===== src/rtl/nfv_dc_xfer_pkg.sv =====
// Shared types and the round-robin pick function for the clock-crossing
// transfer scheduler.
package nfv_dc_xfer_pkg;

  localparam int MAX_REQ   = 16;
  localparam int MAX_IDX_W = 4;

  typedef enum logic [2:0] {
    RESYNC   = 3'd0,
    IDLE     = 3'd1,
    WAIT_ACK = 3'd2,
    ERR      = 3'd3,
    GAP      = 3'd4
  } state_t;

  typedef struct packed {
    logic                 valid;
    logic [MAX_IDX_W-1:0] idx;
  } pick_t;

  // First set bit of req at or above ptr, wrapping modulo n.
  function automatic pick_t rr_pick(input logic [MAX_REQ-1:0]   req,
                                    input logic [MAX_IDX_W-1:0] ptr,
                                    input int                   n);
    pick_t p;
    int    i;
    p = '0;
    for (int k = 0; k < MAX_REQ; k++) begin
      i = (int'(ptr) + k) % n;
      if (k < n && !p.valid && req[i]) begin
        p.valid = 1'b1;
        p.idx   = MAX_IDX_W'(i);
      end
    end
    return p;
  endfunction

endpackage


===== src/rtl/nfv_rr_arb.sv =====
// Combinational round-robin pick; the priority pointer is owned by the
// scheduler.
module nfv_rr_arb
  import nfv_dc_xfer_pkg::*;
#(
  parameter int NUM_REQ = 4
) (
  input  logic [NUM_REQ-1:0]         req,
  input  logic [$clog2(NUM_REQ)-1:0] ptr,
  output logic [$clog2(NUM_REQ)-1:0] winner,
  output logic                       valid
);

  localparam int IDX_W = $clog2(NUM_REQ);

  pick_t pick;

  assign pick   = rr_pick(MAX_REQ'(req), MAX_IDX_W'(ptr), NUM_REQ);
  assign winner = IDX_W'(pick.idx);
  assign valid  = pick.valid;

endmodule


===== src/rtl/nfv_dc_xfer_sched.sv =====
// Source-side scheduler sharing one toggle-handshake crossing between
// NUM_REQ requesters, with ack timeout detection.
module nfv_dc_xfer_sched
  import nfv_dc_xfer_pkg::*;
#(
  parameter int NUM_REQ        = 4,
  parameter int WIDTH          = 32,
  parameter int TIMEOUT_CYCLES = 1024
) (
  input  logic                       clk,
  input  logic                       rst,
  input  logic [NUM_REQ-1:0]         req,
  input  logic [NUM_REQ*WIDTH-1:0]   data_in,
  output logic [NUM_REQ-1:0]         gnt,
  output logic [NUM_REQ-1:0]         done,
  output logic [WIDTH-1:0]           xfer_data,
  output logic                       xfer_req_tgl,
  input  logic                       xfer_ack_tgl_sync,
  output logic [$clog2(NUM_REQ)-1:0] sel_id,
  output logic                       busy,
  output logic                       timeout_err
);

  localparam int IDX_W = $clog2(NUM_REQ);
  localparam int CNT_W = (TIMEOUT_CYCLES > 0) ? $clog2(TIMEOUT_CYCLES + 1) : 1;
  localparam logic [CNT_W-1:0] CNT_TERM =
    CNT_W'((TIMEOUT_CYCLES > 0) ? TIMEOUT_CYCLES - 1 : 0);
  localparam logic [IDX_W-1:0] LAST_IDX = IDX_W'(NUM_REQ - 1);

  state_t             state, state_d;
  logic [IDX_W-1:0]   ptr;
  logic [IDX_W-1:0]   winner;
  logic               win_valid;
  logic               match;
  logic               grant;
  logic               ack_hit;
  logic               timed_out;
  logic [CNT_W-1:0]   cnt;

  nfv_rr_arb #(.NUM_REQ(NUM_REQ)) u_arb (
    .req    (req),
    .ptr    (ptr),
    .winner (winner),
    .valid  (win_valid)
  );

  // The far side has consumed the current word once its ack toggle catches up.
  assign match = (xfer_ack_tgl_sync == xfer_req_tgl);
  assign busy  = (state != IDLE);

  always_comb begin
    // NOTE: every variable gets a default before the case so no path infers a latch.
    state_d   = state;
    grant     = 1'b0;
    ack_hit   = 1'b0;
    timed_out = 1'b0;
    unique case (state)
      RESYNC: if (match) state_d = IDLE;
      IDLE: begin
        if (win_valid) begin
          grant   = 1'b1;
          state_d = WAIT_ACK;
        end
      end
      WAIT_ACK: begin
        // A match on the terminal-count cycle still completes normally.
        if (match) begin
          ack_hit = 1'b1;
          state_d = GAP;
        end else if (TIMEOUT_CYCLES > 0 && cnt == CNT_TERM) begin
          timed_out = 1'b1;
          state_d   = ERR;
        end
      end
      ERR:     if (match) state_d = GAP;
      GAP:     state_d = IDLE;
      default: state_d = RESYNC;
    endcase
  end

  always_ff @(posedge clk) begin
    if (rst) state <= RESYNC;
    else     state <= state_d;
  end

  always_ff @(posedge clk) begin
    if (rst) begin
      gnt          <= '0;
      done         <= '0;
      xfer_data    <= '0;
      xfer_req_tgl <= 1'b0;
      sel_id       <= '0;
      timeout_err  <= 1'b0;
      ptr          <= '0;
      cnt          <= '0;
    end else begin
      // NOTE: non-blocking assignments; the pulse defaults below are overridden later in the same block.
      gnt         <= '0;
      done        <= '0;
      timeout_err <= timed_out;
      if (grant) begin
        gnt[winner]  <= 1'b1;
        xfer_data    <= data_in[int'(winner)*WIDTH +: WIDTH];
        sel_id       <= winner;
        xfer_req_tgl <= ~xfer_req_tgl;
        ptr          <= (winner == LAST_IDX) ? '0 : winner + 1'b1;
        cnt          <= '0;
      end else if (state == WAIT_ACK && !match) begin
        cnt <= cnt + 1'b1;
      end
      if (ack_hit) done[sel_id] <= 1'b1;
    end
  end

endmodule


===== config.mk =====
export PLATFORM = asap7
export DESIGN_NAME = nfv_dc_xfer_sched
export DESIGN_NICKNAME = d
export VERILOG_FILES = /design/src/rtl/nfv_dc_xfer_pkg.sv /design/src/rtl/nfv_rr_arb.sv /design/src/rtl/nfv_dc_xfer_sched.sv
export SDC_FILE = /design/constraint.sdc
export NUM_CORES = 1
export LEC_CHECK = 0
export ABC_AREA = 1
export BUFFER_PORTS_ARGS = -buffer_cell BUFx2_ASAP7_75t_R
export CELL_PAD_IN_SITES_DETAIL_PLACEMENT = 0
export CELL_PAD_IN_SITES_GLOBAL_PLACEMENT = 1
export CORE_ASPECT_RATIO = 1.5
export CORE_MARGIN = 1
export CORE_UTILIZATION = 26
export CORNER = BC
export DETAILED_ROUTE_END_ITERATION = 16
export PLACE_DENSITY = 0.66
export SLEW_MARGIN = 20
export SYNTH_ARGS = -nofsm -noshare
export SYNTH_HDL_FRONTEND = slang
export SYNTH_SLANG_ARGS = --single-unit

===== constraint.sdc =====
# times in ps, capacitances in fF
create_clock -name clk -period 530 [get_ports clk]
set_input_delay 53 -clock clk [delete_from_list [all_inputs] [get_ports clk]]
set_output_delay 53 -clock clk [all_outputs]
set_load 1 [all_outputs]

===== asap7_excerpts/config.mk =====
# Some lines of asap7/config.mk
# The design's config.mk overrides what is set with ?=.
export DONT_USE_CELLS          = *x1p*_ASAP7* *xp*_ASAP7*
export DONT_USE_CELLS          += SDF* ICG*
export IO_PLACER_H             ?= M4
export IO_PLACER_V             ?= M5
export MIN_ROUTING_LAYER       ?= M2
export MIN_CLK_ROUTING_LAYER   ?= M4
export MAX_ROUTING_LAYER       ?= M7

===== asap7_excerpts/tech.lef =====
# Some lines of asap7/lef/asap7_tech_1x_201209.lef
LAYER M2
  TYPE ROUTING ;
  DIRECTION HORIZONTAL ;
  WIDTH 0.018 ;
  PITCH 0.045 0.036 ;
END M2
LAYER M3
  TYPE ROUTING ;
  DIRECTION VERTICAL ;
  PITCH 0.036 ;
  WIDTH 0.018 ;
END M3
LAYER M4
  TYPE ROUTING ;
  DIRECTION HORIZONTAL ;
  PITCH 0.048 ;
  WIDTH 0.024 ;
END M4
LAYER M5
  TYPE ROUTING ;
  DIRECTION VERTICAL ;
  PITCH 0.048 ;
  WIDTH 0.024 ;
END M5
LAYER M6
  TYPE ROUTING ;
  DIRECTION HORIZONTAL ;
  PITCH 0.064 ;
  WIDTH 0.032 ;
END M6
LAYER M7
  TYPE ROUTING ;
  DIRECTION VERTICAL ;
  PITCH 0.064 ;
  WIDTH 0.032 ;
  TYPE ROUTING ;
  DIRECTION VERTICAL ;
END M7
# Some lines of asap7/lef/asap7sc7p5t_28_R_1x_220121a.lef
SITE asap7sc7p5t
  CLASS CORE ;
  SIZE 0.054 BY 0.270 ;
END asap7sc7p5t

===== asap7_excerpts/setRC.tcl =====
# Some lines of asap7/setRC.tcl
# kohm/um and fF/um, for estimates until the routed wires are extracted.
set_layer_rc -layer M2 -resistance 4.62311E-02 -capacitance 1.84542E-01
set_layer_rc -layer M3 -resistance 3.63251E-02 -capacitance 1.53955E-01
set_layer_rc -layer M4 -resistance 2.03083E-02 -capacitance 1.89434E-01
set_layer_rc -layer M5 -resistance 1.93005E-02 -capacitance 1.71593E-01
set_layer_rc -layer M6 -resistance 1.18619E-02 -capacitance 1.76146E-01
set_layer_rc -layer M7 -resistance 1.25311E-02 -capacitance 1.47030E-01
set_wire_rc -signal -resistance 3.23151E-02 -capacitance 1.73323E-01
set_wire_rc -clock -resistance 5.13971E-02 -capacitance 1.44549E-01

===== asap7_excerpts/cells.lib =====
/* Excerpt of the cell library that the flow read, with its values unchanged. Cells: for some kinds
   of gate, the type with the most instances after synthesis of run 1. Some cells of the worst setup
   path after synthesis of run 1 are included. Delay tables are given for some arcs of that path.
   Units and nominal conditions, the same in each file, are given once. Other cells, attributes and
   tables are omitted. */
/* asap7/lib/NLDM/asap7sc7p5t_AO_RVT_FF_nldm_211120.lib.gz */
library (asap7sc7p5t_AO_RVT_FF_nldm_211120) {
  delay_model : table_lookup;
  capacitive_load_unit (1,ff);
  leakage_power_unit : "1pW";
  time_unit : "1ps";
  voltage_unit : "1V";
  nom_temperature : 0;
  nom_voltage : 0.77;
  operating_conditions (PVT_0P77V_0C) {
    process : 1;
    temperature : 0;
    voltage : 0.77;
  }
  lu_table_template (delay_template_7x7_x1) {
    variable_1 : input_net_transition;
    variable_2 : total_output_net_capacitance;
  }
  cell (AOI21x1_ASAP7_75t_R) {
    area : 0.11664;
    pin (Y) {
      direction : output;
      function : "(!A1 * !B) + (!A2 * !B)";
      timing () {
        related_pin : "A1";
        timing_sense : negative_unate;
        timing_type : combinational;
        cell_fall (delay_template_7x7_x1) {
          index_1 ("5, 10, 20, 40, 80, 160, 320");
          index_2 ("0.36, 0.72, 1.44, 2.88, 5.76, 11.52, 23.04");
          values ( \
            "5.51302, 6.27538, 7.81533, 10.717, 16.4825, 28.006, 50.8797", \
            "6.77372, 7.69023, 9.24866, 12.1756, 17.986, 29.4438, 52.3248", \
            "8.44254, 9.59539, 11.6772, 15.1407, 21.0177, 32.4802, 55.4342", \
            "10.4824, 11.9973, 14.7353, 19.315, 26.7816, 38.7361, 61.7303", \
            "13.1093, 15.0136, 18.5546, 24.4104, 34.1951, 49.7309, 74.2689", \
            "16.2209, 18.8144, 23.2146, 30.9291, 43.7946, 63.9627, 95.6894", \
            "19.7663, 23.1971, 29.0165, 39.1292, 55.4806, 82.2676, 123.431" \
          );
        }
      }
    }
    pin (A1) {
      direction : input;
      capacitance : 1.23979;
      rise_capacitance : 1.22328;
      fall_capacitance : 1.23979;
    }
    pin (A2) {
      direction : input;
      capacitance : 1.08977;
      rise_capacitance : 1.08884;
      fall_capacitance : 1.08977;
    }
    pin (B) {
      direction : input;
      capacitance : 1.24162;
      rise_capacitance : 1.24162;
      fall_capacitance : 1.23913;
    }
  }
}
/* asap7/lib/NLDM/asap7sc7p5t_INVBUF_RVT_FF_nldm_220122.lib.gz */
library (asap7sc7p5t_INVBUF_RVT_FF_nldm_211120) {
  lu_table_template (delay_template_7x7_x1) {
    variable_1 : input_net_transition;
    variable_2 : total_output_net_capacitance;
  }
  cell (BUFx12f_ASAP7_75t_R) {
    area : 0.26244;
    pin (Y) {
      direction : output;
      function : "A";
      timing () {
        related_pin : "A";
        timing_sense : positive_unate;
        timing_type : combinational;
        cell_rise (delay_template_7x7_x1) {
          index_1 ("5, 10, 20, 40, 80, 160, 320");
          index_2 ("5.76, 11.52, 23.04, 46.08, 92.16, 184.32, 368.64");
          values ( \
            "11.7695, 13.6289, 16.8438, 22.693, 33.9706, 56.3319, 100.961", \
            "13.2901, 15.1454, 18.3575, 24.2125, 35.4957, 57.8589, 102.44", \
            "15.7783, 17.655, 20.8807, 26.7487, 38.0435, 60.4112, 105.031", \
            "19.1883, 21.0962, 24.3763, 30.2871, 41.639, 64.019, 108.627", \
            "23.5832, 25.5927, 28.9187, 34.8112, 46.1412, 68.6625, 113.301", \
            "29.0419, 31.2327, 34.75, 40.7354, 52.1633, 74.497, 118.995", \
            "35.1259, 37.5945, 41.4923, 47.8605, 59.261, 81.5759, 126.105" \
          );
        }
      }
    }
    pin (A) {
      direction : input;
      capacitance : 2.60175;
      rise_capacitance : 2.60175;
      fall_capacitance : 2.59691;
    }
  }
  cell (INVx1_ASAP7_75t_R) {
    area : 0.04374;
    leakage_power () {
      value : 32.6162;
    }
    pin (Y) {
      direction : output;
      function : "!A";
    }
    pin (A) {
      direction : input;
      capacitance : 0.683716;
      rise_capacitance : 0.683678;
      fall_capacitance : 0.683716;
    }
  }
  cell (INVx3_ASAP7_75t_R) {
    area : 0.0729;
    pin (Y) {
      direction : output;
      function : "!A";
      timing () {
        related_pin : "A";
        timing_sense : negative_unate;
        timing_type : combinational;
        cell_fall (delay_template_7x7_x1) {
          index_1 ("5, 10, 20, 40, 80, 160, 320");
          index_2 ("1.44, 2.88, 5.76, 11.52, 23.04, 46.08, 92.16");
          values ( \
            "3.94595, 5.15738, 7.41293, 11.901, 20.8236, 38.685, 74.3975", \
            "4.88319, 6.47355, 8.99894, 13.435, 22.4194, 40.3153, 75.9561", \
            "6.05869, 8.23703, 11.5694, 16.7122, 25.6521, 43.4184, 79.0566", \
            "7.5174, 10.3766, 14.8628, 21.7159, 32.1808, 49.7489, 85.6011", \
            "9.16174, 12.9761, 18.9832, 28.1473, 41.9186, 62.8259, 98.5197", \
            "10.7417, 15.8353, 23.78, 36.1412, 54.7289, 82.2742, 124.39", \
            "11.5176, 18.3699, 29.0326, 45.4385, 70.5542, 107.662, 162.674" \
          );
        }
      }
    }
    pin (A) {
      direction : input;
      capacitance : 1.95945;
      rise_capacitance : 1.95867;
      fall_capacitance : 1.95945;
    }
  }
}
/* asap7/lib/NLDM/asap7sc7p5t_OA_RVT_FF_nldm_211120.lib.gz */
library (asap7sc7p5t_OA_RVT_FF_nldm_211120) {
  cell (OAI21x1_ASAP7_75t_R) {
    area : 0.11664;
    leakage_power () {
      value : 91.5746;
    }
    pin (Y) {
      direction : output;
      function : "(!A1 * !A2) + (!B)";
    }
    pin (A1) {
      direction : input;
      capacitance : 1.23921;
      rise_capacitance : 1.23921;
      fall_capacitance : 1.22492;
    }
    pin (A2) {
      direction : input;
      capacitance : 1.07892;
      rise_capacitance : 1.07761;
      fall_capacitance : 1.07892;
    }
    pin (B) {
      direction : input;
      capacitance : 1.37889;
      rise_capacitance : 1.37827;
      fall_capacitance : 1.37889;
    }
  }
}
/* asap7/lib/NLDM/asap7sc7p5t_SIMPLE_RVT_FF_nldm_211120.lib.gz */
library (asap7sc7p5t_SIMPLE_RVT_FF_nldm_250407) {
  cell (NAND2x1_ASAP7_75t_R) {
    area : 0.08748;
    cell_leakage_power : 73.0228;
    leakage_power () {
      value : 73.0228;
    }
    pin (Y) {
      direction : output;
      function : "(!A) + (!B)";
    }
    pin (A) {
      direction : input;
      capacitance : 1.07898;
      rise_capacitance : 1.07898;
      fall_capacitance : 1.04531;
    }
    pin (B) {
      direction : input;
      capacitance : 1.08055;
      rise_capacitance : 1.07894;
      fall_capacitance : 1.08055;
    }
  }
}

### Word level (Yosys, flattened, before mapping)

Index checks and enable logic that the tools add are counted.

| word-level totals | value |
|---|---|
| register bits | 60 |
| bits in latches | 0 |
| RAM bits | 0 |
| bits in read-only memories | 0 |
| input bits | 135 |
| output and inout port bits | 45 |
| logic and storage cells | 92 |
| memories kept | 0 |

| cells by class | value |
|---|---|
| add/subtract/negate cells | 5 |
| multiply operators | 0 |
| div/mod/pow operators | 0 |
| $lt $le $gt $ge | 8 |
| equality and inequality tests | 12 |
| shift-type cells | 1 |
| muxes and demuxes | 31 |
| bitwise logic cells | 7 |
| reduce and logical (&&, ||, !) cells | 19 |

Operators by type and width:

| kind | number |
|---|---|
| variable part select 128 x 8 -> 32 bit | 1 |
| 2-to-1 mux 5 bit | 4 |
| < comparator 3 x 6 -> 1 bit, second input constant | 3 |
| 2-to-1 mux 3 bit | 5 |
| case mux 3 bit (5 select lines) | 1 |
| 2-to-1 mux 1 bit | 14 |
| OR reduction 2 bit | 6 |
| adder 11 x 1 -> 11 bit, second input constant | 1 |
| == test 11 x 10 -> 1 bit, second input constant | 1 |
| binary-select mux 1 bit (select 3 bit) | 3 |
| == test 3 x 2 -> 1 bit, second input constant | 2 |
| logical AND 1 bit | 6 |
| < comparator 2 x 3 -> 1 bit, second input constant | 2 |
| < comparator 2 x 5 -> 1 bit, second input constant | 1 |
| adder 2 x 1 -> 2 bit, second input constant | 2 |
| adder 2 bit, second input constant | 2 |
| demux 1 bit (select 2 bit) | 2 |
| >= comparator 2 x 1 -> 1 bit, second input constant | 2 |
| logical NOT 1 bit | 4 |
| inequality test 2 bit, second input constant | 2 |
| NOT 1 bit | 4 |
| AND reduction 4 bit | 1 |
| AND 1 bit, first input constant | 3 |
| == test 3 x 1 -> 1 bit, second input constant | 1 |
| 10 further kinds | 10 |

### Longest topological paths before layout

Gate-level depths: netlist of run 1.

| depth | value |
|---|---|
| depth after elaboration | 18 |
| mapped depth | 14 |
| gate-level depth less buffers | 11 |

### By module

A second synthesis of run 1 with hierarchy kept.

| second synthesis, totals | value |
|---|---|
| cells, all modules | 418 |
| area total of the unflattened synthesis | 54.398 um2 |

Modules (own cells, without submodules):

| module | times used | cells an instance | area an instance (um2) | seq. area each (um2) |
|---|---|---|---|---|
| nfv_dc_xfer_sched | 1 | 373 | 49.397 | 17.496 |
| nfv_rr_arb | 1 | 45 | 5.001 | 0.000 |

### Worst setup path before layout of run 1

Ideal clock, no wire load.

| timing path | value |
|---|---|
| path kind | reg2reg |
| start point | register ptr[0] |
| end point | register xfer_data[29] |
| setup time | 15.0 ps |
| arrival | 225.4 ps |
| required time | 515.0 ps |
| setup slack | 289.5 ps |
| stages on the path, launching flop included | 12 |
| buffers on the path | 3 |
| period minus slack after synthesis | 240.5 ps |
| path through | DFFHQNx1 -> BUFx6f -> BUFx12f -> NAND2x1 -> AOI21x1 -> NOR2x2 -> INVx3 -> OR4x1 -> NAND3x2 -> BUFx12f -> AOI21x1 -> OAI21x1 |

| between the ends | value |
|---|---|
| cells in the longest elaborated chain, start to end | 16 |
| elaborated cells on any way between the ends | 33 |
| classes of those cells | add/sub (3); shift (1); mux (17); bitwise (3); reduce/logical (9) |

Ends and longest elaborated chain:

| element | line | source |
|---|---|---|
| from (decl) | nfv_dc_xfer_sched.sv:31 | `logic [IDX_W-1:0] ptr;` |
| from (signal assigned) | nfv_dc_xfer_sched.sv:106 | `ptr <= (winner == LAST_IDX) ? '0 : winner + 1'b1;` |
| adder 2 x 1 -> 2 bit | nfv_dc_xfer_pkg.sv:29 | `i = (int'(ptr) + k) % n;` |
| OR reduction 2 bit (no line) | - |  |
| AND 1 bit (no line) | - |  |
| binary-select mux 1 bit (select 3 bit) | nfv_dc_xfer_pkg.sv:30 | `if (k < n && !p.valid && req[i]) begin` |
| 2-to-1 mux 1 bit (not written as such) (2 in series) | nfv_dc_xfer_pkg.sv:30 |  |
| logical AND 1 bit | nfv_dc_xfer_pkg.sv:30 |  |
| 2-to-1 mux 5 bit | nfv_dc_xfer_pkg.sv:30 |  |
| logical NOT 1 bit | nfv_dc_xfer_pkg.sv:30 |  |
| logical AND 1 bit | nfv_dc_xfer_pkg.sv:30 |  |
| 2-to-1 mux 5 bit | nfv_dc_xfer_pkg.sv:30 |  |
| logical NOT 1 bit | nfv_dc_xfer_pkg.sv:30 |  |
| logical AND 1 bit | nfv_dc_xfer_pkg.sv:30 |  |
| 2-to-1 mux 5 bit * | nfv_dc_xfer_pkg.sv:30 |  |
| branches (longest 2 deep; another with variable part select 128 x 8 -> 32 bit) | - |  |
| to (signal assigned) | nfv_dc_xfer_sched.sv:103 | `xfer_data <= data_in[int'(winner)*WIDTH +: WIDTH];` |
| to (decl) | nfv_dc_xfer_sched.sv:16 | `output logic [WIDTH-1:0] xfer_data,` |

Mark *: on every way between the ends. The select of a mux whose other input is x is not followed.
A chain may end at the register's enable or synchronous reset.

### Final worst setup path of run 1

| timing path | value |
|---|---|
| start point | register ptr[0] |
| end point | register xfer_data[8] |

Same word-level chain as after synthesis.

### Cells and area after synthesis of run 1, for the excerpt's cell types

Instances and area:

| cell | number | area (um2) |
|---|---|---|
| OAI21x1 | 102 | 11.897 |
| NAND2x1 | 92 | 8.048 |
| INVx1 | 69 | 3.018 |
| AOI21x1 | 40 | 4.666 |
| BUFx12f | 4 | 1.050 |
| INVx3 | 2 | 0.146 |
| types not in the excerpt (26) | 283 | 40.911 |
| all cells | 592 | 69.736 |

### Slew, load and delay along the worst setup path after synthesis of run 1

Ideal clock, no wire load.

| launch | value |
|---|---|
| path kind | reg2reg |
| launch clock arrival | 0.0 ps |

Arcs:

| cell | timing arc | edges | slew at the input (ps) | load capacitance (fF) | cell delay (ps) | arrival at the output (ps) |
|---|---|---|---|---|---|---|
| DFFHQNx1 | CLK to QN | rise to fall | 0.0 | 1.33 | 33.7 | 33.7 |
| BUFx6f | A to Y | fall to fall | 16.7 | 8.20 | 18.2 | 51.9 |
| BUFx12f | A to Y | fall to fall | 10.6 | 15.44 | 16.8 | 68.7 |
| NAND2x1 | A to Y | fall to rise | 11.3 | 2.30 | 14.2 | 82.9 |
| AOI21x1 | A1 to Y | rise to fall | 19.4 | 4.27 | 17.8 | 100.7 |
| NOR2x2 | B to Y | fall to rise | 25.3 | 3.76 | 14.4 | 115.1 |
| INVx3 | A to Y | rise to fall | 18.8 | 2.45 | 7.4 | 122.5 |
| OR4x1 | B to Y | fall to fall | 8.7 | 2.89 | 32.0 | 154.5 |
| NAND3x2 | A to Y | fall to rise | 20.8 | 14.41 | 30.7 | 185.2 |
| BUFx12f | A to Y | rise to rise | 54.5 | 12.42 | 23.0 | 208.2 |
| AOI21x1 | B to Y | rise to fall | 12.1 | 1.22 | 8.1 | 216.3 |
| OAI21x1 | A1 to Y | fall to rise | 11.2 | 0.62 | 9.2 | 225.4 |

| end of the path | value |
|---|---|
| arrival | 225.4 ps |
| required time | 515.0 ps |
| setup slack | 289.5 ps |

==> metrics.cfg, run 1 <==
[timing]
worstMarginPinSlew_ps=203
relSlewSlack=0.365
rsz0062_at_grt=no
period_needed_ps=364
fmax_ghz=2.75
fin_skew_ps=2.42
finalCritPeriodShare=0.687
drv_slew=0
hold_viol=0
setup_viol=0
finalSetupTns_ps=0

[flow_run]
maxCapViolCount=0

[setup_path]
cp-end-kind=register
worstSetupStartpointType=register
critPathKind=reg2reg
r2r-start=ptr[0]
startpoint=ptr[0]
crit_fanout=36
cp.arrival_ps=400
required_ps=566

[logic_synthesis]
syn-num-nets=727
synth.avg_cell_area_um2=0.118
synth-seq-cells=60
synth_comb_area_leader=simple AND/OR/NAND/NOR gates
synth_compound_area_frac=0.309
synth.distinct_cells=32
synthArstFlopShare=0
synth-simple-area-share=0.323
ys_seq_area_frac=0.251
synth_cells=592
synth_area_um2=69.7
yosys_warnings=1
synth-main-ff-cell=DFFHQNx1
synthXorXnorAreaFrac=0.00481
synthAdderAreaFrac=0

[clocking]
clock_path_buffers=2
postCtsHoldBufs=0
cts_tree=done
cts_inserted_buffers=9
clockRootBuffer=BUFx4
htreeDepth=3
cts_setup_buffers=0
clock_latency_ps=47
clock-sinks=60
clkTransAtPathRegs_ps=16
cts-resized-gates=0

[routing]
num_vias=5409
ant_nets=0
dr.first_iter.drc_count=47
routed_wirelength_um=1940
drc=0
dr.pass1.iters=3
wl_per_cell_um=2.15
viasPerCell=6.01

[place]
portBuffers=179
place.gp.congestion=0.534
dpl.hpwl_um=1440
place_area_um2=83.3

[floorplan]
die_area_um2=339
initial_core_util=0.265
ioPinCount=180
die_w_um=15.4
rows=73
core_area_um2=263
die_y_um=22.1

[layout]
fin_area_um2=85.9
multi_input_area_um2=44.4
syn_to_final_growth_pct=23.1
layout.cells.most_common=BUFx2
final_cell_mix=BUFx2, OAI21x1, NAND2x1
fillers=1434
n_antenna_cell=0
drive_gt1_frac=0.357
regArea_um2=17.5
final_nets=884

[global_route]
grt_usage=0.0712
grt_pass1_wl_um=2930
grt_max_degree=66
grt_use_m2=0.137
grt_pass1_vias=5539
gr-total-overflow=0
use_m4=0.0276
grt-busiest-layer=M3
grt_util_m3=0.138

[hold_path]
min-delay-start=rst
hold_class=in2reg

[outcome]
status=complete, no violations

## layer usage
layer  routed length [µm]  vias to the layer above
M7                      0                        -
M6                      0                        0
M5                    192                        0
M4                    162                      133
M3                    905                      258
M2                    678                     2777
M1                      -                     2241
## cell families (layout without fill, tap and decap cells)
family,count (synthesis),in the layout
simple gates,221,221
compound gates,195,195
buf+inv,114,276
flops,60,60
xor+xnor,2,2
## worst paths after layout
kind / slack [ps] / depth (start not counted) / end
setup / recovery: 166 / 11 / xfer_data[8]
hold / removal: 24 / 3 / state[1]
setup reg to reg: 166 / 11 / xfer_data[8]
hold reg to reg: 37 / 1 / cnt[7]
## final cells by class
type,count,area share
clock buffers,16,0.0285
flip-flops and latches,60,0.204
inverters,74,0.0399
well taps,146,0.0496
repair buffers,186,0.161
multi-input cells,418,0.517
## cells in the mapped netlist, types with 6 or more instances
library cell  number  area [µm²]
AND2x2            12        1.05
AND3x1            20        1.75
AO21x1            42        3.67
AOI21x1           40        4.67
BUFx2             16        1.17
BUFx3             11       0.962
BUFx6f             6       0.875
DFFHQNx1          60        17.5
INVx1             69        3.02
NAND2x1           92        8.05
NAND2x2            6       0.875
NAND3x1           32        5.13
NOR2x1            17        1.49
OA21x2             6       0.612
OAI21x1          102        11.9
OR2x2             32        2.80
## flip-flops by register name, summed over array words and instances (netlist names)
register / count
cnt: 11
gnt: 4
xfer_data: 32
timeout_err: 1
ptr: 2
xfer_req_tgl: 1
state: 3
sel_id: 2
done: 4
## through the flow
step | worst slack [ps] | hold slack [ps] | utilization | cells
6_report | 166 | 23.9 | 0.327 | 900
5_1_grt | 146 | 20.7 | 0.327 | 900
4_1_cts | 164 | 21.0 | 0.326 | 899
3_5_place_dp | 166 | 36.8 | 0.317 | 883
3_3_place_gp | 169 | 36.3 | 0.317 | 883
2_1_floorplan | 290 | 35.5 | - | 592
## worst max-delay path, cell delays in order (launching register included)
cell and delay [ps]:
DFFHQNx1 98, XOR2x1 35, INVx1 12, NAND2x1 15
NAND2x2 16, INVx3 11, NAND2x2 9, NOR2x1 14
INVx2 10, NAND3x2 75, AOI21x1 24, OAI21x1 14
Power of run 1 is not shown: default switching activity piles up to over one toggle a cycle in this logic, so the estimate is an artifact.
==> run 2, diff against run 1 <==
--- a/config.mk
+++ b/config.mk
@@ -5,7 +5,7 @@
 export SDC_FILE = /design/constraint.sdc
 export NUM_CORES = 1
 export LEC_CHECK = 0
-export ABC_AREA = 1
+export ABC_AREA = 0
 export BUFFER_PORTS_ARGS = -buffer_cell BUFx2_ASAP7_75t_R
 export CELL_PAD_IN_SITES_DETAIL_PLACEMENT = 0
 export CELL_PAD_IN_SITES_GLOBAL_PLACEMENT = 1
@@ -14,7 +14,7 @@
 export CORE_UTILIZATION = 26
 export CORNER = BC
 export DETAILED_ROUTE_END_ITERATION = 16
-export PLACE_DENSITY = 0.66
+export PLACE_DENSITY = 0.72
 export SLEW_MARGIN = 20
 export SYNTH_ARGS = -nofsm -noshare
 export SYNTH_HDL_FRONTEND = slang
==> constraint.sdc (replaced) <==
# times in ps, capacitances in fF
create_clock -name clk -period 310 [get_ports clk]
set_input_delay 31 -clock clk [delete_from_list [all_inputs] [get_ports clk]]
set_output_delay 31 -clock clk [all_outputs]
set_load 1 [all_outputs]
==> run 2 against run 1 <==
  * Fmax increased by 48%
  * Critical path type unchanged
  * Die area decreased by 24%
  * Clock skew increased by 0.23 ps
  * Clock-buffer cell count decreased by 1
  * Critical endpoint is now xfer_data[5]
  * Sequential cell count unchanged
  * Cell area decreased by 21%
==> metrics.cfg, run 2 <==
[power_and_ir_drop]
peakVddDrop_mv=3.51
total_power_uw=1110
p_comb_frac=0.370
switching_share=0.299
p_per_area_nw_per_um2=16200
p_leak_uw=0.0416
p_int_uw=775
p_clk_frac=0.267
p_switching_uw=331
sequentialPowerShare=0.363

[timing]
finalCritPeriodShare=0.793
whs_ps=9.78
hold_viol=0
period_needed_ps=246
setup_viol=0
relSlewSlack=0.686
rsz0062_at_grt=no
finalSetupTns_ps=0
fin_skew_ps=2.66
fmax_ghz=4.07
worstMarginPinSlew_ps=101
drv_slew=0

[routing]
wl_per_cell_um=2.15
dr.pass1.iters=4
num_vias=4523
drc=0
ant_nets=0
dr.first_iter.drc_count=81
viasPerCell=6.55
routed_wirelength_um=1490

[logic_synthesis]
synth_area_leaders=DFFHQNx1, AO22x1, AND2x2
synthArstFlopShare=0
synth-main-ff-cell=DFFHQNx1
synth_common_cells=AND2x2, AO22x1, DFFHQNx1, INVx1, AO222x2
yosysTopAreaCellShare=0.341
syn-num-nets=532
yosysTopAreaCell=DFFHQNx1
synth_cells=397
yosysMostFrequentCell=AND2x2
synth.avg_cell_area_um2=0.129
synth.distinct_cells=28
synth-seq-cells=60
yosys_warnings=1
ys_seq_area_frac=0.341
synth_area_um2=51.3

[layout]
final_nets=695
regMostFlops=xfer_data
drive_gt1_frac=0.570
largest_reg_flops=32
layout.cells.most_common=BUFx2
n_antenna_cell=0
syn_to_final_growth_pct=32.9
reg_top3=xfer_data (32), cnt (11)
final_cell_mix=BUFx2, AND2x2, AO22x1

[setup_path]
critPathKind=reg2reg
worstSetupStartpointType=register
crit_fanout=45
cp.arrival_ps=291
cp-end-kind=register
required_ps=355

[outcome]
status=complete, no violations

[place]
portBuffers=179
dpl.hpwl_um=1110
place.gp.congestion=0.550

[floorplan]
rows=63
die_y_um=19.2
die_area_um2=259
die_w_um=13.5
ioPinCount=180
initial_core_util=0.265
core_area_um2=194

[global_route]
grt_max_degree=68
grt_pass1_vias=4523
grt_usage=0.0687
gr-total-overflow=0
grt_pass1_wl_um=2220

[clocking]
htreeDepth=3
clockRootBuffer=BUFx4
cts_tree=done
clock_path_buffers=2
cts_inserted_buffers=9
clkTransAtPathRegs_ps=16
clock_latency_ps=47
clock-sinks=60

[flow_run]
maxCapViolCount=0

[hold_path]
hold_class=in2reg

==> run 2: changes by cell type after synthesis, moves of 29 or more <==
cell / before / now
AND2x2: 12 / 70
AOI21x1: 40 / 0
AO222x2: 0 / 32
NAND3x1: 32 / 0
OR2x2: 32 / 3
AO22x1: 1 / 65
OAI21x1: 102 / 4
NAND2x1: 92 / 6
AO21x1: 42 / 8
==> run 2: path summary, 6_finish.rpt <==
path	slack [ps]	to	cells after the start	startpoint
worst max-delay path	64	xfer_data[5]	6	ptr[1]
worst min-delay path	10	state[0]	3	rst
worst max register to register	64	xfer_data[5]	6	ptr[1]
worst min register to register	38	done[2]	1	sel_id[0]
==> run 2: cells by family after synthesis <==
kind of cell,count (synthesis),share of synthesized area
compound gates,118,0.320
simple gates,122,0.214
buf+inv,90,0.103
flops,60,0.341
xor+xnor,7,0.0219
==> run 2: cell type report <==
class | instances | area (µm²)
Fill cell | 951 | 126
Clock buffer | 15 | 2.17
Sequential cell | 60 | 17.5
Multi-Input combinational cell | 247 | 28.5
Clock inverter | 1 | 0.0729
Tap cell | 126 | 3.67
Timing Repair Buffer | 186 | 13.8
Inverter | 56 | 2.45
==> run 2: per-stage QoR <==
step	instance area [µm²]	cells	util	setup WS, ps
after floorplan	51.3	397	-	110
after global placement	65.9	674	0.340	76.0
after detailed placement	65.9	674	0.340	72.4
after CTS	68.2	691	0.352	78.0
after global routing	68.2	691	0.352	59.9
final	68.2	691	0.352	64.2
==> run 2: repair_timing <==
| action | 4_1_cts | 5_1_grt |
|---|---|---|
| setup buffers | 0 | 0 |
| hold buffers | 1 | 0 |
| endpoints found under the setup margin | 0 | 0 |
| gates resized for setup | 0 | 0 |
| hold endpoints to repair | 1 | 0 |
==> run 2: power by group through the flow <==
stage	sequential [µW]	combinational (µW)	clock [µW]
floorplan	404	323	0
global placement	412	407	0
detailed placement	412	412	0
CTS	401	413	302
global route	403	431	312
finish	401	409	296
==> run 2: critical path: stages (launching register included) <==
cell,delay [ps]
DFFHQNx1,52
AND2x4,22
AO21x1,18
AO221x2,41
BUFx6f,27
AO22x1,29
AO222x2,30
==> run 2: routing by layer <==
layer	routed length [µm]	GRT usage	part of all wire
M5	163	0.0510	0.11
M7	0	0	0
M3	678	0.132	0.46
M4	130	0.0214	0.087
M6	0	0	0
M2	514	0.135	0.35
(Power assumes the default switching activity.)
==> run 3, diff against run 2 <==
--- a/config.mk
+++ b/config.mk
@@ -14,7 +14,7 @@
 export CORE_UTILIZATION = 26
 export CORNER = BC
 export DETAILED_ROUTE_END_ITERATION = 16
-export PLACE_DENSITY = 0.72
+export PLACE_DENSITY = 0.69
 export SLEW_MARGIN = 20
 export SYNTH_ARGS = -nofsm -noshare
 export SYNTH_HDL_FRONTEND = slang
==> constraint.sdc (replaced) <==
# times in ps, capacitances in fF
create_clock -name clk -period 240 [get_ports clk]
set_input_delay 24 -clock clk [delete_from_list [all_inputs] [get_ports clk]]
set_output_delay 24 -clock clk [all_outputs]
set_load 1 [all_outputs]
==> run 3 against run 2 <==
  * Sequential share of layout area shrank 0.087 points
  * Register-to-register slack lost 34 ps
  * Die area is the same
  * Clock-buffer cell count is the same
  * Clock skew is essentially flat
  * Clock power grew 6%
  * Total power grew 24%
  * Sequential cell count is the same
  * Routed wire length grew 0.34%
  * Sequential power grew 27%
  * Core utilization grew 0.12 points
  * Combinational power grew 34%
  * Largest cell class unchanged
==> metrics.cfg, run 3 (same netlist as run 2, synthesis figures left out) <==
[outcome]
status=complete, no violations

[floorplan]
die_area_um2=259
die_w_um=13.5
initial_core_util=0.265
die_y_um=19.2
core_area_um2=194
ioPinCount=180
rows=63

[layout]
largest_reg_flops=32
syn_to_final_growth_pct=33.4
n_antenna_cell=0
reg_top3=xfer_data (32), cnt (11)
final_cell_mix=BUFx2, AND2x2, AO22x1
layout.cells.most_common=BUFx2
fin_area_um2=68.5
fin_util=0.353
final_nets=704
drive_gt1_frac=0.576
regMostFlops=xfer_data

[routing]
dr.first_iter.drc_count=72
routed_wirelength_um=1490
m4WireLength_um=127
wl_per_cell_um=2.13
drc=0
dr.pass1.iters=3
routed-wl-m3_um=695
ant_nets=0
wl_m2_um=519
dr.max_layer_used=M5
viasPerCell=6.50
num_vias=4543

[setup_path]
r2r_cells=6
cp.arrival_ps=254
worstSetupStartpointType=register
cp-end-kind=register
regToRegEndpoint=xfer_data[1]
crit_fanout=27
r2r-start=ptr[1]
critPathKind=reg2reg
reg2reg_setup_slack_ps=30
required_ps=284

[clocking]
clockRootBuffer=BUFx4
clock_path_buffers=2
cts_tree=done
clock_latency_ps=46
clkTransAtPathRegs_ps=16
htreeDepth=3
cts-resized-gates=0
cts_inserted_buffers=9
clock-sinks=60

[global_route]
grt_max_degree=47
gr-total-overflow=0
grt_usage=0.0701
grt_pass1_wl_um=2260
grt_pass1_vias=4647

[timing]
drv_slew=0
rsz0062_at_grt=no
finalCritPeriodShare=0.873
fmax_ghz=4.77
hold_viol=0
setup_ws_ps=30.4
setup_viol=0
worstMarginPinSlew_ps=78.1
finalSetupTns_ps=0
fin_skew_ps=2.68
relSlewSlack=0.756
period_needed_ps=210

[place]
place.gp.congestion=0.547
place_ws_ps=22.1
dpl.hpwl_um=1140
place_area_um2=66.6
portBuffers=179

[hold_path]
min-delay-start=data_in[15]
hold_class=in2reg
whs_endpoint=xfer_data[15]
hold_path_depth=3

[power_and_ir_drop]
p_leak_uw=0.0419
p_per_area_nw_per_um2=20100
peakVddDrop_mv=3.97

[flow_run]
maxCapViolCount=0

run 3: changes by cell type in the layout (fill, tap and decap cells not counted):
cell,before,now
BUFx6f,3,2
BUFx12,0,2
INVx3,1,0
BUFx3,3,12
BUFx24,2,0
BUFx2,182,183
run 3: worst max-delay path by stage:
stage | startpoint | endpoint | slack, ps | cells after the start
floorplan | ptr[1] | xfer_data[0] | 40 | 7
global placement | req[2] | xfer_data[2] | 22 | 7
detailed placement | req[2] | xfer_data[1] | 22 | 7
CTS | ptr[0] | xfer_data[1] | 32 | 6
global route | ptr[1] | xfer_data[10] | 24 | 6
finish | ptr[1] | xfer_data[1] | 30 | 6
run 3: metrics by stage:
step | hold slack [ps] | instances | power [µW]
2_1_floorplan | 20.4 | 397 | 939
3_3_place_gp | 39.8 | 682 | 1070
3_5_place_dp | 39.9 | 682 | 1080
4_1_cts | 0.0130 | 698 | 1380
5_1_grt | 3.50 | 699 | 1420
6_report | 6.57 | 699 | 1370
run 3: final cells by class:
type / count / area, µm²
timing repair buffer: 195 / 14.5
tap: 126 / 3.67
sequential: 60 / 17.5
inverter: 56 / 2.45
fill: 990 / 125
clock buffer: 15 / 1.76
multi-input combinational: 247 / 28.5
run 3: metal layers:
| layer | vias up | track usage |
|---|---|---|
| M1 | 1785 | - |
| M2 | 2322 | 0.138 |
| M3 | 294 | 0.137 |
| M4 | 142 | 0.0267 |
| M5 | 0 | 0.0435 |
| M6 | 0 | 0 |
| M7 | - | 0 |
run 3: repair_timing:
item / CTS / global route
hold buffers: 1 / 1
setup buffers: 0 / 0
endpoints found under the hold margin: 2 / 1
run 3: report_power, final:
group | switching [µW] | leakage (µW) | total [µW] | internal [µW]
Combinational | 257 | 0.0307 | 548 | 292
Clock | 139 | 0.00140 | 314 | 175
Sequential | 26.7 | 0.00986 | 511 | 485
run 3: critical path: stages, from the launching register on:
cell      delay, ps
DFFHQNx1         51
AND2x4           22
AO21x1           18
AO221x2          27
BUFx3            25
AO22x1           26
AO222x2          30
